**src/rtl/vram_access_arbiter.sv**
```systemverilog
// Arbitrates the single-port VRAM between video fetch strobes and the host CPU port.
// Video normally wins; a saturating wait counter forces the CPU ahead after CPU_MAX_WAIT cycles.
module vram_access_arbiter #(
    parameter int unsigned ADDR_W       = 13,
    parameter int unsigned DATA_W       = 8,
    parameter int unsigned CPU_MAX_WAIT = 4
) (
    input  logic              clk,
    input  logic              reset,
    input  logic              vid_req,
    input  logic [ADDR_W-1:0] vid_addr,
    output logic [DATA_W-1:0] vid_data,
    output logic              vid_valid,
    input  logic              cpu_req,
    input  logic              cpu_we,
    input  logic [ADDR_W-1:0] cpu_addr,
    input  logic [DATA_W-1:0] cpu_wdata,
    output logic [DATA_W-1:0] cpu_rdata,
    output logic              cpu_ack,
    output logic [ADDR_W-1:0] ram_addr,
    output logic              ram_we,
    output logic [DATA_W-1:0] ram_wdata,
    input  logic [DATA_W-1:0] ram_rdata,
    output logic              vid_overrun
);

    localparam int unsigned WaitW = (CPU_MAX_WAIT > 0) ? $clog2(CPU_MAX_WAIT + 1) : 1;
    localparam logic [WaitW-1:0] WaitMax = WaitW'(CPU_MAX_WAIT);

    logic [WaitW-1:0]  cpu_wait_q, cpu_wait_d;
    logic              pend_valid_q, pend_valid_d;
    logic [ADDR_W-1:0] pend_addr_q, pend_addr_d;
    logic [ADDR_W-1:0] ram_addr_q, ram_addr_d;
    logic              ram_we_q, ram_we_d;
    logic [DATA_W-1:0] ram_wdata_q, ram_wdata_d;
    logic              own_vid_q, own_vid_d;
    logic              own_cpu_q, own_cpu_d;
    logic              vid_valid_q, vid_valid_d;
    logic              cpu_ack_q, cpu_ack_d;
    logic              cpu_rd_q, cpu_rd_d;
    logic [DATA_W-1:0] vid_data_q, vid_data_d;
    logic [DATA_W-1:0] cpu_rdata_q, cpu_rdata_d;
    logic              vid_overrun_q, vid_overrun_d;

    logic cpu_elig, force_cpu, gnt_cpu, gnt_pend, gnt_new;

    // Decision is made this cycle; the winner owns the RAM port next cycle.
    always_comb begin
        cpu_elig  = cpu_req & ~own_cpu_q & ~cpu_ack_q;
        force_cpu = cpu_elig & (cpu_wait_q == WaitMax);
        gnt_pend  = ~force_cpu & pend_valid_q;
        gnt_new   = ~force_cpu & ~pend_valid_q & vid_req;
        gnt_cpu   = force_cpu | (cpu_elig & ~pend_valid_q & ~vid_req);
    end

    always_comb begin
        ram_addr_d  = ram_addr_q;
        ram_we_d    = 1'b0;
        ram_wdata_d = ram_wdata_q;
        if (gnt_pend) begin
            ram_addr_d = pend_addr_q;
        end else if (gnt_new) begin
            ram_addr_d = vid_addr;
        end else if (gnt_cpu) begin
            ram_addr_d = cpu_addr;
            ram_we_d   = cpu_we;
            if (cpu_we) begin
                ram_wdata_d = cpu_wdata;
            end
        end

        own_vid_d   = gnt_pend | gnt_new;
        own_cpu_d   = gnt_cpu;
        vid_valid_d = own_vid_q;
        cpu_ack_d   = own_cpu_q;
        cpu_rd_d    = own_cpu_q & ~ram_we_q;
        vid_data_d  = vid_valid_q ? ram_rdata : vid_data_q;
        cpu_rdata_d = cpu_rd_q ? ram_rdata : cpu_rdata_q;

        pend_valid_d  = pend_valid_q;
        pend_addr_d   = pend_addr_q;
        vid_overrun_d = vid_overrun_q;
        if (gnt_pend) begin
            pend_valid_d = vid_req;
            pend_addr_d  = vid_addr;
        end else if (vid_req && !gnt_new) begin
            // Only a forced CPU slot can displace a new strobe here.
            if (!pend_valid_q) begin
                pend_valid_d = 1'b1;
                pend_addr_d  = vid_addr;
            end else begin
                vid_overrun_d = 1'b1;
            end
        end

        cpu_wait_d = cpu_wait_q;
        if (!cpu_req || gnt_cpu) begin
            cpu_wait_d = '0;
        end else if (cpu_elig && (cpu_wait_q != WaitMax)) begin
            cpu_wait_d = cpu_wait_q + WaitW'(1);
        end
    end

    always_ff @(posedge clk) begin
        if (reset) begin
            cpu_wait_q    <= '0;
            pend_valid_q  <= 1'b0;
            pend_addr_q   <= '0;
            ram_addr_q    <= '0;
            ram_we_q      <= 1'b0;
            ram_wdata_q   <= '0;
            own_vid_q     <= 1'b0;
            own_cpu_q     <= 1'b0;
            vid_valid_q   <= 1'b0;
            cpu_ack_q     <= 1'b0;
            cpu_rd_q      <= 1'b0;
            vid_data_q    <= '0;
            cpu_rdata_q   <= '0;
            vid_overrun_q <= 1'b0;
        end else begin
            cpu_wait_q    <= cpu_wait_d;
            pend_valid_q  <= pend_valid_d;
            pend_addr_q   <= pend_addr_d;
            ram_addr_q    <= ram_addr_d;
            ram_we_q      <= ram_we_d;
            ram_wdata_q   <= ram_wdata_d;
            own_vid_q     <= own_vid_d;
            own_cpu_q     <= own_cpu_d;
            vid_valid_q   <= vid_valid_d;
            cpu_ack_q     <= cpu_ack_d;
            cpu_rd_q      <= cpu_rd_d;
            vid_data_q    <= vid_data_d;
            cpu_rdata_q   <= cpu_rdata_d;
            vid_overrun_q <= vid_overrun_d;
        end
    end

    // Read data is forwarded straight from the RAM in the completion cycle, then held.
    assign vid_data    = vid_valid_q ? ram_rdata : vid_data_q;
    assign cpu_rdata   = cpu_rd_q ? ram_rdata : cpu_rdata_q;
    assign vid_valid   = vid_valid_q;
    assign cpu_ack     = cpu_ack_q;
    assign ram_addr    = ram_addr_q;
    assign ram_we      = ram_we_q;
    assign ram_wdata   = ram_wdata_q;
    assign vid_overrun = vid_overrun_q;

endmodule

```
**config.mk**
```make
export PLATFORM = ihp-sg13g2
export DESIGN_NAME = vram_access_arbiter
export DESIGN_NICKNAME = d
export VERILOG_FILES = /design/src/rtl/vram_access_arbiter.sv
export SDC_FILE = /design/constraint.sdc
export NUM_CORES = 1
export LEC_CHECK = 0
export ABC_AREA = 1
export BUFFER_PORTS_ARGS = -buffer_cell sg13g2_buf_2
export CAP_MARGIN = 20
export CELL_PAD_IN_SITES_DETAIL_PLACEMENT = 1
export CELL_PAD_IN_SITES_GLOBAL_PLACEMENT = 1
export CORE_AREA = 20 20 137 140
export DETAILED_ROUTE_END_ITERATION = 16
export DIE_AREA = 0 0 157 160
export PLACE_DENSITY_LB_ADDON = 0.1
export SYNTH_ARGS = -nofsm -noshare
export SYNTH_HDL_FRONTEND = slang
export SYNTH_SLANG_ARGS = --single-unit
```
**constraint.sdc**
```tcl
create_clock -name clk -period 1.6 [get_ports clk]
set_clock_uncertainty 0.2 [all_clocks]
set_input_delay 0.08 -clock clk [delete_from_list [all_inputs] [get_ports clk]]
set_output_delay 0.08 -clock clk [all_outputs]
set_load 0.1 [all_outputs]
```
* Word level (Yosys, flattened, before mapping)
Cells that the tools add are included.
** Word-level totals
- ROM bits :: 0
- Input port bits :: 47
- Word-level logic and storage cells :: 60
- Flip-flop bits (word level) :: 61
- Output and inout port bits :: 41
- Memory bits (writable) :: 0
- Bits in latches :: 0
- Memories :: 0
** Operators by class
- $mul :: 0
- Order comparisons :: 0
- Divide/modulo/power cells :: 0
- Add/sub/neg operators :: 1
- Muxes and demuxes :: 10
- Bitwise operators :: 20
- Reduce and logical (&&, ||, !) cells :: 12
- Shifts and indexed selects :: 0
- Equal/unequal tests :: 3
** Operators by type and width (count)
- $mux W13 :: 6
- $mux W8 :: 2
- $and A1 B1 Y1 :: 9
- $not A1 Y1 :: 9
- $reduce_and A4 Y1 :: 1
- $reduce_or A4 Y1 :: 1
- $add A3 B1 Y3 const B :: 1
- $eq A3 B3 Y1 const B :: 1
- $ne A3 B3 Y1 const B :: 1
- $reduce_and A3 Y1 :: 1
- $reduce_bool A3 Y1 :: 1
- $logic_and A1 B1 Y1 :: 2
- $logic_not A1 Y1 :: 2
- $mux W1 :: 2
- $ne A2 B1 Y1 const B :: 1
- $or A1 B1 Y1 :: 2
- $reduce_and A2 Y1 :: 1
- $reduce_bool A2 Y1 :: 1
- $reduce_or A2 Y1 :: 1
- $logic_or A1 B1 Y1 :: 1

* Longest topological paths before layout
Gate-level depths: netlist (run 1).
- Word-level depth :: 11
- Gate-level depth with buffers :: 10
- Mapped depth without buffers :: 9

* Least setup slack after synthesis (run 1)
No wires, ideal clock.
- Path type :: register to output
- Start :: register vid_valid_q, in the netlist vid_valid
- End :: output vid_data[0]
- Arrival time :: 1384 ps
- Path buffers :: 1
- Cell stages (with the launch flop) :: 5
- Setup slack :: -64 ps
- Data required time :: 1320 ps
- Path through :: dfrbpq_1 buf_1 inv_1 nor2_1 nor2_1
** On the way
- Word-level cells in the longest chain between the ends :: 1
** Ends and longest elaborated chain
- start: declaration :: RTL line 38 : logic vid_valid_q, vid_valid_d;
- start signal: assignment :: RTL line 129 : vid_valid_q <= vid_valid_d;
- $mux W8 :: RTL line 139 : assign vid_data = vid_valid_q ? ram_rdata : vid_data_q;
- end: declaration :: RTL line 12 : output logic [DATA_W-1:0] vid_data,
No other way between the ends.

* Worst setup path after layout (run 1)
- Start :: register cpu_wait_q[2]
- End :: register pend_addr_q[1]
** On the way
- Word-level cells in the longest chain between the ends :: 9
** Ends and longest elaborated chain
- start: declaration :: RTL line 30 : logic [WaitW-1:0] cpu_wait_q, cpu_wait_d;
- start signal: assignment :: RTL line 121 : cpu_wait_q <= cpu_wait_d;
- $eq A3 B3 Y1 (*) :: RTL line 50 : force_cpu = cpu_elig & (cpu_wait_q == WaitMax);
- $and A1 B1 Y1 (*) :: RTL line 50
- $not A1 Y1 (*) :: RTL line 51, 52
- $and A1 B1 Y1 (2 in a row) :: RTL line 52 : gnt_new = ~force_cpu & ~pend_valid_q & vid_req;
- $logic_not A1 Y1 :: RTL line 86 : end else if (vid_req && !gnt_new) begin
- $logic_and A1 B1 Y1 :: RTL line 86
- $reduce_bool A2 Y1 (no line)
- $reduce_and A2 Y1 (no line)
- end signal: assignment :: RTL line 123 : pend_addr_q <= pend_addr_d;
- end: declaration :: RTL line 32 : logic [ADDR_W-1:0] pend_addr_q, pend_addr_d;
Every way passes the cells marked *; elsewhere a longest branch is shown, timed or not.
A chain may end at the register's enable or synchronous reset.

==> results of run 1 <==
kinds of logic after synthesis:
group / after synthesis
buf+inv: 66
other cells: 1
flops: 61
compound gates: 58
xor+xnor: 2
simple gates: 171
routing by layer:
| layer | global-route usage (%) | up-vias | part of all wire, % |
|---|---|---|---|
| Metal4 | 0 | 0 | 1.2 |
| Metal2 | 19.9 | 1278 | 58 |
| Metal1 | - | 1582 | - |
| Metal5 | 0 | - | 0 |
| Metal3 | 11.0 | 28 | 41 |
critical path: stages (launching register included):
cell and delay [ns]:
dfrbpq_1 0.19, inv_1 0.05, nor3_1 0.12, nand2_2 0.16
nand2_2 0.08, nand2_2 0.13, inv_2 0.12, buf_2 0.18
nor2_2 0.06, nor3_2 0.07
through the flow:
step	power (mW)	setup slack (ns)	instance area, um^2
6_report	3.91	0.123	7930
5_1_grt	4.06	0.0151	7930
4_1_cts	3.95	0.0186	7930
3_5_place_dp	2.67	0.0381	6760
3_3_place_gp	2.66	0.0811	6760
2_1_floorplan	2.52	0.0901	5940
flip-flops by register name (all words and copies together), names as in the netlist:
name,count
vid_data_q,8
ram_we,1
cpu_rd_q,1
pend_valid_q,1
cpu_ack_d,1
cpu_ack,1
cpu_rdata_q,8
vid_overrun,1
vid_valid,1
pend_addr_q,13
ram_wdata,8
cpu_wait_q,3
own_vid_q,1
ram_addr,13
cells in the final DEF (no fill, tap or decap):
cell and instances:
nor2_1 63, nor3_2 11, buf_4 1, buf_2 90
nor2_2 19, nand2_2 3, dfrbpq_1 61, buf_1 24
inv_2 1, a21oi_1 37, nor3_1 22, nand3b_1 1
dlygate4sd3_1 47, nand2_1 20, and2_1 1, buf_8 16
nor2b_1 2, tiehi 61, nand3_1 28, inv_1 49
xnor2_1 2, o21ai_1 21, nand2b_1 1
power breakdown:
| part | switching (mW) | internal (mW) |
|---|---|---|
| Sequential | 0.0174 | 2.14 |
| Combinational | 0.390 | 0.175 |
| Clock | 0.438 | 0.757 |
worst max-delay path by stage:
stage	startpoint	to	slack (ns)	cells after the start
5_1_grt	cpu_ack	pend_addr_q[11]	0.02	8
3_5_place_dp	cpu_ack	ram_addr[1]	0.04	7
3_3_place_gp	cpu_ack	ram_addr[12]	0.08	7
6_report	cpu_wait_q[2]	pend_addr_q[1]	0.12	9
4_1_cts	cpu_ack	ram_addr[1]	0.02	7
2_1_floorplan	cpu_ack	pend_addr_q[0]	0.09	9
synthesized netlist by cell type (all sizes together):
| library cell | instances |
|---|---|
| nor3 | 33 |
| buf | 19 |
| inv | 47 |
| a21oi | 37 |
| nor2 | 82 |
| nand2 | 23 |
| nand3b | 1 |
| dfrbpq | 61 |
| and2 | 1 |
| nor2b | 2 |
| tiehi | 1 |
| o21ai | 21 |
| xnor2 | 2 |
| nand3 | 28 |
| nand2b | 1 |
final cells by class:
type | instances | area (um^2)
tie cells | 61 | 443
clock inverters | 3 | 16.3
fillers | 949 | 5730
flip-flops and latches | 61 | 2990
repair buffers | 161 | 1760
inverters | 47 | 258
multi-input cells | 231 | 2080
clock buffers | 17 | 392
what timing repair did:
action                                 4_1_cts  5_1_grt
setup buffers                                0        0
hold buffers                                47        0
setup endpoints to repair                    0        8
endpoints found under the hold margin       59        0
gates resized for setup                      0        1
==> results.toml, run 1 <==
[status]
outcome = "finished with violations"
violations = "fanout limit"

[synth]
synth-xor-area-share_pct = 0.530
synth.area.mux_share_pct = 0
synthesis.area_mm2 = 0.00548
synth_cells = 359
ys_ff_latch = 61
avgSynthCellArea_um2 = 15.3
ys_warn_count = 1
yosys-top-cells-area = "dfrbpq_1, nor2_1, a21oi_1"
synth_compound_area_share_pct = 9.61
yosys.area_share.simple_pct = 27.2
synth.yosys.seq_area_share_pct = 54.6
synth.distinct_cells = 21
synth_largest_area_cell = "dfrbpq_1"
synth_top_area_share_pct = 54.6
synth_comb_area_leader = "simple AND/OR/NAND/NOR gates"

[worst_setup_path]
r2r_slack_ns = 0.12
cp.required_ns = 1.60
rr_endpoint = "pend_addr_q[1]"
crit_path_end_kind = "flip-flop"
reg2regPathDepth = 9
start_kind = "flip-flop"
worstPathArrival_ns = 1.48
crit_fanout = 8
timing_worst_setup_path_type = "flip-flop to flip-flop"
r2r_start = "cpu_wait_q[2]"

[worst_hold_path]
holdPathStages = 1
hold_class = "flip-flop to flip-flop"
hp-start = "ram_we"
holdPathEnd = "cpu_rd_q"

[placed_design]
dpl.cell_count = 514
gp_congestion = 0.507
numPortBuffers = 87
dpl.hpwl_um = 9800

[clocking]
clockBufferDepth = 2
tritoncts = "built"
cts_max_level = 4
numClockSinks = 61
clk_pin_slew_ns = 0.03
clock-root-buffer = "buf_4"
numCtsBuffers = 17
insertion_delay_ns = 0.33

[sta]
setup_viol = 0
hold_viol = 0
tightestPinTransition_ns = 0.270
slew-limit-headroom_pct = 89.2
drv_fanout = 1
post-route-period-util_pct = 92.3
grt_setup_unrepaired = "false"
max_freq_ghz = 0.677
slew_violations = 0
hold_slack_ns = 0.0540
post-route-min-period_ns = 1.48
final.setup.tns_ns = 0

[global_route]
grt_use_total_pct = 7.52
grt_antenna_before_repair = 0
grt_pass1_vias = 3182
grt_max_degree = 17
gr-total-overflow = 0
grt_pass1_wl_um = 21100

[route]
drt-wirelength-per-cell_um = 23.1
via_per_inst = 4.97
wl_metal4_um = 165
via_count = 2888
drt_first_pass_iters = 4
wl_metal2_um = 7770
drcViolationCount = 0
metal3WireLength_um = 5470
ant_nets = 0
wirelength_um = 13400
drtIter0Drc = 113

[floorplanning]
die_area_mm2 = 0.0251
die_h_um = 160
ios = 88
tapCellCount = 0
start_util_pct = 40.1
core_mm2 = 0.0137
num_rows = 31
die_w_um = 157

[flow_run]
drv_cap = 0

[cells_and_area]
utilization_pct = 58.1
fin_cells = 581
n_antenna_cell = 0
layout-drive-gt1-share_pct = 24.3
area_delta_synth_final_pct = 44.9
final_nets = 627

[power_and_ir_drop]
ir_worst_vdd_uv = 6890
powerDensity_mw_per_mm2 = 493
p_leak_nw = 352
Power figures use the tool's default switching activity.
==> inputs of run 2 (changes only) <==
--- a/config.mk
+++ b/config.mk
@@ -10,9 +10,9 @@
 export CAP_MARGIN = 20
 export CELL_PAD_IN_SITES_DETAIL_PLACEMENT = 1
 export CELL_PAD_IN_SITES_GLOBAL_PLACEMENT = 1
-export CORE_AREA = 20 20 137 140
+export CORE_AREA = 20 20 143 146
 export DETAILED_ROUTE_END_ITERATION = 16
-export DIE_AREA = 0 0 157 160
+export DIE_AREA = 0 0 163 166
 export PLACE_DENSITY_LB_ADDON = 0.1
 export SYNTH_ARGS = -nofsm -noshare
 export SYNTH_HDL_FRONTEND = slang
==> constraint.sdc (replaced) <==
create_clock -name clk -period 1.3 [get_ports clk]
set_clock_uncertainty 0.2 [all_clocks]
set_input_delay 0.065 -clock clk [delete_from_list [all_inputs] [get_ports clk]]
set_output_delay 0.065 -clock clk [all_outputs]
set_load 0.1 [all_outputs]
==> run 2 against run 1 <==
The flow still finishes with violations (fanout limit); largest cell class unchanged; register-to-register slack worse by 0.06 ns; die area is 7.7% higher; fmax is 19% higher; highest routed layer is now Metal5; first-iteration DRC count is 8.8% lower; via count is 1.8% higher; critical endpoint is now ram_wdata[1]; clock-buffer cell count is 12 higher; core utilization is 0.29 points lower; worst setup slack worse by 0.063 ns; total power is 28% higher; critical path type unchanged; sequential power is 23% higher.
==> results.toml, run 2 (synthesized netlist as in run 1, its figures left out) <==
[power_and_ir_drop]
powerDensity_mw_per_mm2 = 586
power_frac_clock_pct = 32.1
ir_worst_vdd_uv = 11800
intPower_mw = 3.93
netSwitchingFraction_pct = 21.6
p_total_mw = 5.01
power_switching_mw = 1.08
pwr-share-comb_pct = 15.0
p_leak_nw = 390
p_seq_share_pct = 52.9

[route]
via_count = 2940
drt_first_pass_iters = 4
via_per_inst = 4.81
drcViolationCount = 0
wirelength_um = 13400
wl_metal4_um = 205
wl_metal2_um = 7680
metal3WireLength_um = 5470
drt-wirelength-per-cell_um = 21.9
ant_nets = 0
drtIter0Drc = 103

[status]
outcome = "finished with violations"
violations = "fanout limit"

[clocking]
clock-root-buffer = "buf_4"
insertion_delay_ns = 0.33
clk_pin_slew_ns = 0.03
cts_max_level = 4
tritoncts = "built"
clockBufferDepth = 2
numClockSinks = 61
numCtsBuffers = 17

[worst_setup_path]
timing_worst_setup_path_type = "flip-flop to flip-flop"
crit_path_end_kind = "flip-flop"
reg2regPathDepth = 7
r2r_start = "cpu_wait_q[1]"
crit_fanout = 8
worstPathArrival_ns = 1.25
cp.required_ns = 1.31
start_kind = "flip-flop"
crit_start = "cpu_wait_q[1]"

[floorplanning]
ios = 88
die_area_mm2 = 0.0271
core_mm2 = 0.0148
die_h_um = 166
die_w_um = 163
tapCellCount = 0
num_rows = 32
start_util_pct = 37.0

[global_route]
grt_antenna_before_repair = 0
grt_pass1_vias = 3239
grt_use_total_pct = 6.85
grt_max_degree = 17
gr-total-overflow = 0
grt_pass1_wl_um = 21000

[worst_hold_path]
holdPathStages = 1
hp-start = "ram_we"
hold_class = "flip-flop to flip-flop"

[sta]
grt_setup_unrepaired = "true"
setup_slack_ns = 0.0598
setup_viol = 0
post-route-period-util_pct = 95.4
drv_fanout = 1
slew_violations = 0
tightestPinTransition_ns = 0.222
max_freq_ghz = 0.806
slew-limit-headroom_pct = 91.1
post-route-min-period_ns = 1.24
hold_viol = 0

[cells_and_area]
final_nets = 645
n_antenna_cell = 0
nFillCells = 1017
layout-drive-gt1-share_pct = 31.1
layout_common_cells = "buf_2, tiehi, dfrbpq_1"
layout_commonest_cell = "buf_2"
final_area_mm2 = 0.00855
area_delta_synth_final_pct = 56.2

[placed_design]
place_worst_setup_slack_ns = -0.0152
numPortBuffers = 87
dpl.hpwl_um = 10100
gp_congestion = 0.505
placedInstanceArea_mm2 = 0.00690

[flow_run]
drv_cap = 0
[run 2: cell types whose count changed in the layout (fill, tap and decap cells not counted), sizes merged]
cell | previous run | this run
buf | 131 | 162
dlygate4sd3 | 47 | 46
[run 2: layout make-up]
class,instances,area [um^2],area share [%]
tie cells,61,443,5.18
inverters,47,265,3.10
repair buffers,179,2190,25.7
clock buffers,29,479,5.60
clock inverters,3,16.3,0.191
multi-input cells,231,2160,25.3
flip-flops and latches,61,2990,35.0
[run 2: stage by stage]
stage	utilization, %	TNS, ns	hold slack, ns	instances
after floorplan	-	-0.798	-0.0220	419
after global placement	46.6	0	0.0488	523
after detailed placement	46.6	-0.0479	0.0504	523
after CTS	55.8	0	0.0607	603
after global routing	57.8	-0.324	0.0740	611
final	57.8	0	0.0552	611
[run 2: power by group through the flow]
| stage | clock [mW] | sequential (mW) | combinational, mW |
|---|---|---|---|
| after CTS | 1.66 | 2.65 | 0.724 |
| after global routing | 1.75 | 2.65 | 0.805 |
| after floorplan | 0 | 2.84 | 0.271 |
| after global placement | 0 | 2.67 | 0.613 |
| after detailed placement | 0 | 2.67 | 0.620 |
| final | 1.61 | 2.65 | 0.752 |
[run 2: path summary, 6_finish.rpt]
check	end	slack (ns)
hold / removal	cpu_rd_q	0.06
setup reg to reg	ram_wdata[1]	0.06
setup / recovery	ram_wdata[1]	0.06
hold reg to reg	cpu_rd_q	0.06
[run 2: per-layer routing]
metal | track usage [%] | vias up | share of wire [%]
Metal5 | 0 | - | 0.17
Metal4 | 0 | 4 | 1.5
Metal3 | 10.3 | 28 | 41
Metal2 | 18.0 | 1281 | 57
Metal1 | - | 1627 | -
[run 2: worst max-delay path, stage by stage, from the launching register on]
cell,delay [ns]
dfrbpq_2,0.20
buf_8,0.08
nand3b_1,0.14
nand2_2,0.06
nand3_1,0.14
buf_2,0.15
o21ai_1,0.11
a21oi_1,0.05
[run 2: timing repair]
action	CTS	global route
setup buffers	2	8
gates resized for setup	23	43
gates cloned	0	0
hold endpoints to repair	58	0
endpoints found under the setup margin	35	49
hold buffers	46	0
pin swaps	1	8
==> inputs of run 3 (changes only) <==
--- a/config.mk
+++ b/config.mk
@@ -6,13 +6,13 @@
 export NUM_CORES = 1
 export LEC_CHECK = 0
 export ABC_AREA = 1
-export BUFFER_PORTS_ARGS = -buffer_cell sg13g2_buf_2
 export CAP_MARGIN = 20
 export CELL_PAD_IN_SITES_DETAIL_PLACEMENT = 1
 export CELL_PAD_IN_SITES_GLOBAL_PLACEMENT = 1
-export CORE_AREA = 20 20 143 146
+export CORE_AREA = 20 20 134 137
 export DETAILED_ROUTE_END_ITERATION = 16
-export DIE_AREA = 0 0 163 166
+export DIE_AREA = 0 0 154 157
+export DONT_BUFFER_PORTS = 1
 export PLACE_DENSITY_LB_ADDON = 0.1
 export SYNTH_ARGS = -nofsm -noshare
 export SYNTH_HDL_FRONTEND = slang
==> run 3 against run 2 <==
The flow finishes with violations (fanout limit, setup timing); routed wire length is 5.1% higher; non-clock buffer count is 38 lower; sequential share of layout area is 0.98 points higher; clock power hardly changed; clock-buffer cell count is 1 lower; sequential power hardly changed; die area is 11% lower; core utilization is 6.7 points higher; worst hold slack worse by 0.011 ns; fmax is 4.8% lower; critical endpoint is now cpu_rdata_q[5]; largest power group unchanged.
==> results.toml, run 3 (synthesized netlist as in run 1, its figures left out) <==
[cells_and_area]
layout-drive-gt1-share_pct = 19.4
multi_input_area_mm2 = 0.00214
layout_commonest_cell = "tiehi"
area_delta_synth_final_pct = 51.8
regArea_mm2 = 0.00299
final_nets = 607
final_area_mm2 = 0.00831
n_antenna_cell = 0
nFillCells = 852
utilization_pct = 64.4
layout_common_cells = "tiehi, dfrbpq_1, dlygate4sd3_1"

[clocking]
clock-root-buffer = "buf_4"
clk_pin_slew_ns = 0.03
numClockSinks = 61
insertion_delay_ns = 0.33
cts_max_level = 4
numCtsBuffers = 17
clockBufferDepth = 2
tritoncts = "built"

[sta]
setup_slack_ns = -0.00324
slew_violations = 0
slew-limit-headroom_pct = 82.7
setup_viol = 1
post-route-period-util_pct = 100
drv_fanout = 2
post-route-min-period_ns = 1.30
tightestPinTransition_ns = 0.433
hold_viol = 0
max_freq_ghz = 0.767
grt_setup_unrepaired = "true"
final.setup.tns_ns = -0.00324

[floorplanning]
tapCellCount = 0
die_area_mm2 = 0.0242
die_h_um = 157
num_rows = 30
ios = 88
start_util_pct = 42.4
core_mm2 = 0.0129
die_w_um = 154

[global_route]
grt_pass1_vias = 3082
gr-total-overflow = 0
grt_pass1_wl_um = 20900
grt_antenna_before_repair = 0
grt_max_degree = 37
grt_use_total_pct = 7.87

[route]
drcViolationCount = 0
drtIter0Drc = 207
drt_first_pass_iters = 5
via_per_inst = 5.03
drt-wirelength-per-cell_um = 24.6
ant_nets = 0
via_count = 2878
wirelength_um = 14100

[power_and_ir_drop]
ir_worst_vdd_uv = 14300
p_leak_nw = 293
p_total_mw = 4.99
powerDensity_mw_per_mm2 = 600

[worst_setup_path]
timing_worst_setup_path_type = "flip-flop to flip-flop"
start_kind = "flip-flop"
cp.required_ns = 1.31
worstPathArrival_ns = 1.31
crit_fanout = 8
crit_path_end_kind = "flip-flop"

[placed_design]
numPortBuffers = 0
place_worst_setup_slack_ns = -0.0188
gp_congestion = 0.536
dpl.hpwl_um = 9600
placedInstanceArea_mm2 = 0.00653

[status]
outcome = "finished with violations"
violations = "fanout limit, setup timing"

[flow_run]
drv_cap = 0

[worst_hold_path]
hold_class = "input port to flip-flop"
-- run 3: cell count changes in the layout (fill, tap and decap cells not counted), sizes merged --
cell / change
buf: -53
dlygate4sd2: +1
dlygate4sd3: +13
-- run 3: metal layers --
layer / vias up / wire [um] / global-route usage [%]
Metal5: - / 0 / 0
Metal4: 0 / 228 / 0
Metal3: 41 / 5240 / 10.4
Metal2: 1283 / 8580 / 22.8
Metal1: 1554 / - / -
-- run 3: cell type report --
class / count / share of cell area (%)
sequential: 61 / 36.0
multi-input combinational: 231 / 25.7
timing repair buffer: 141 / 23.9
clock buffer: 28 / 5.67
tie: 61 / 5.33
inverter: 47 / 3.21
clock inverter: 3 / 0.196
-- run 3: through the flow --
stage / hold slack, ns / cells
after floorplan: -0.0220 / 419
after global placement: -0.0523 / 472
after detailed placement: -0.0504 / 472
after CTS: -0.397 / 563
after global routing: 0.0292 / 572
final: 0.0446 / 572
-- run 3: power by group --
part	internal [mW]	switching, mW	total [mW]
clock	1.03	0.584	1.61
combinational	0.243	0.482	0.725
sequential	2.63	0.0225	2.65
total	3.90	1.09	4.99
-- run 3: worst paths after layout --
check                    start  slack (ns)         endpoint  depth (start not counted)
hold reg to reg   ram_wdata[6]        0.08     ram_wdata[6]                          2
setup reg to reg      cpu_rd_q      -0.003   cpu_rdata_q[5]                          4
setup / recovery      cpu_rd_q      -0.003   cpu_rdata_q[5]                          4
hold / removal    vid_addr[11]        0.04  pend_addr_q[11]                          3
-- run 3: worst max-delay path, cell delays in order, from the launching register on --
cell	delay, ns
dfrbpq_1	0.19
buf_2	0.14
nor2_2	0.07
nor3_1	0.16
dlygate4sd3_1	0.43
-- run 3: what timing repair did --
item,4_1_cts,5_1_grt
pin swaps,0,3
resized for setup,14,28
hold buffers,60,2
hold endpoints to repair,61,35
endpoints found under the setup margin,17,53
setup buffers,0,9
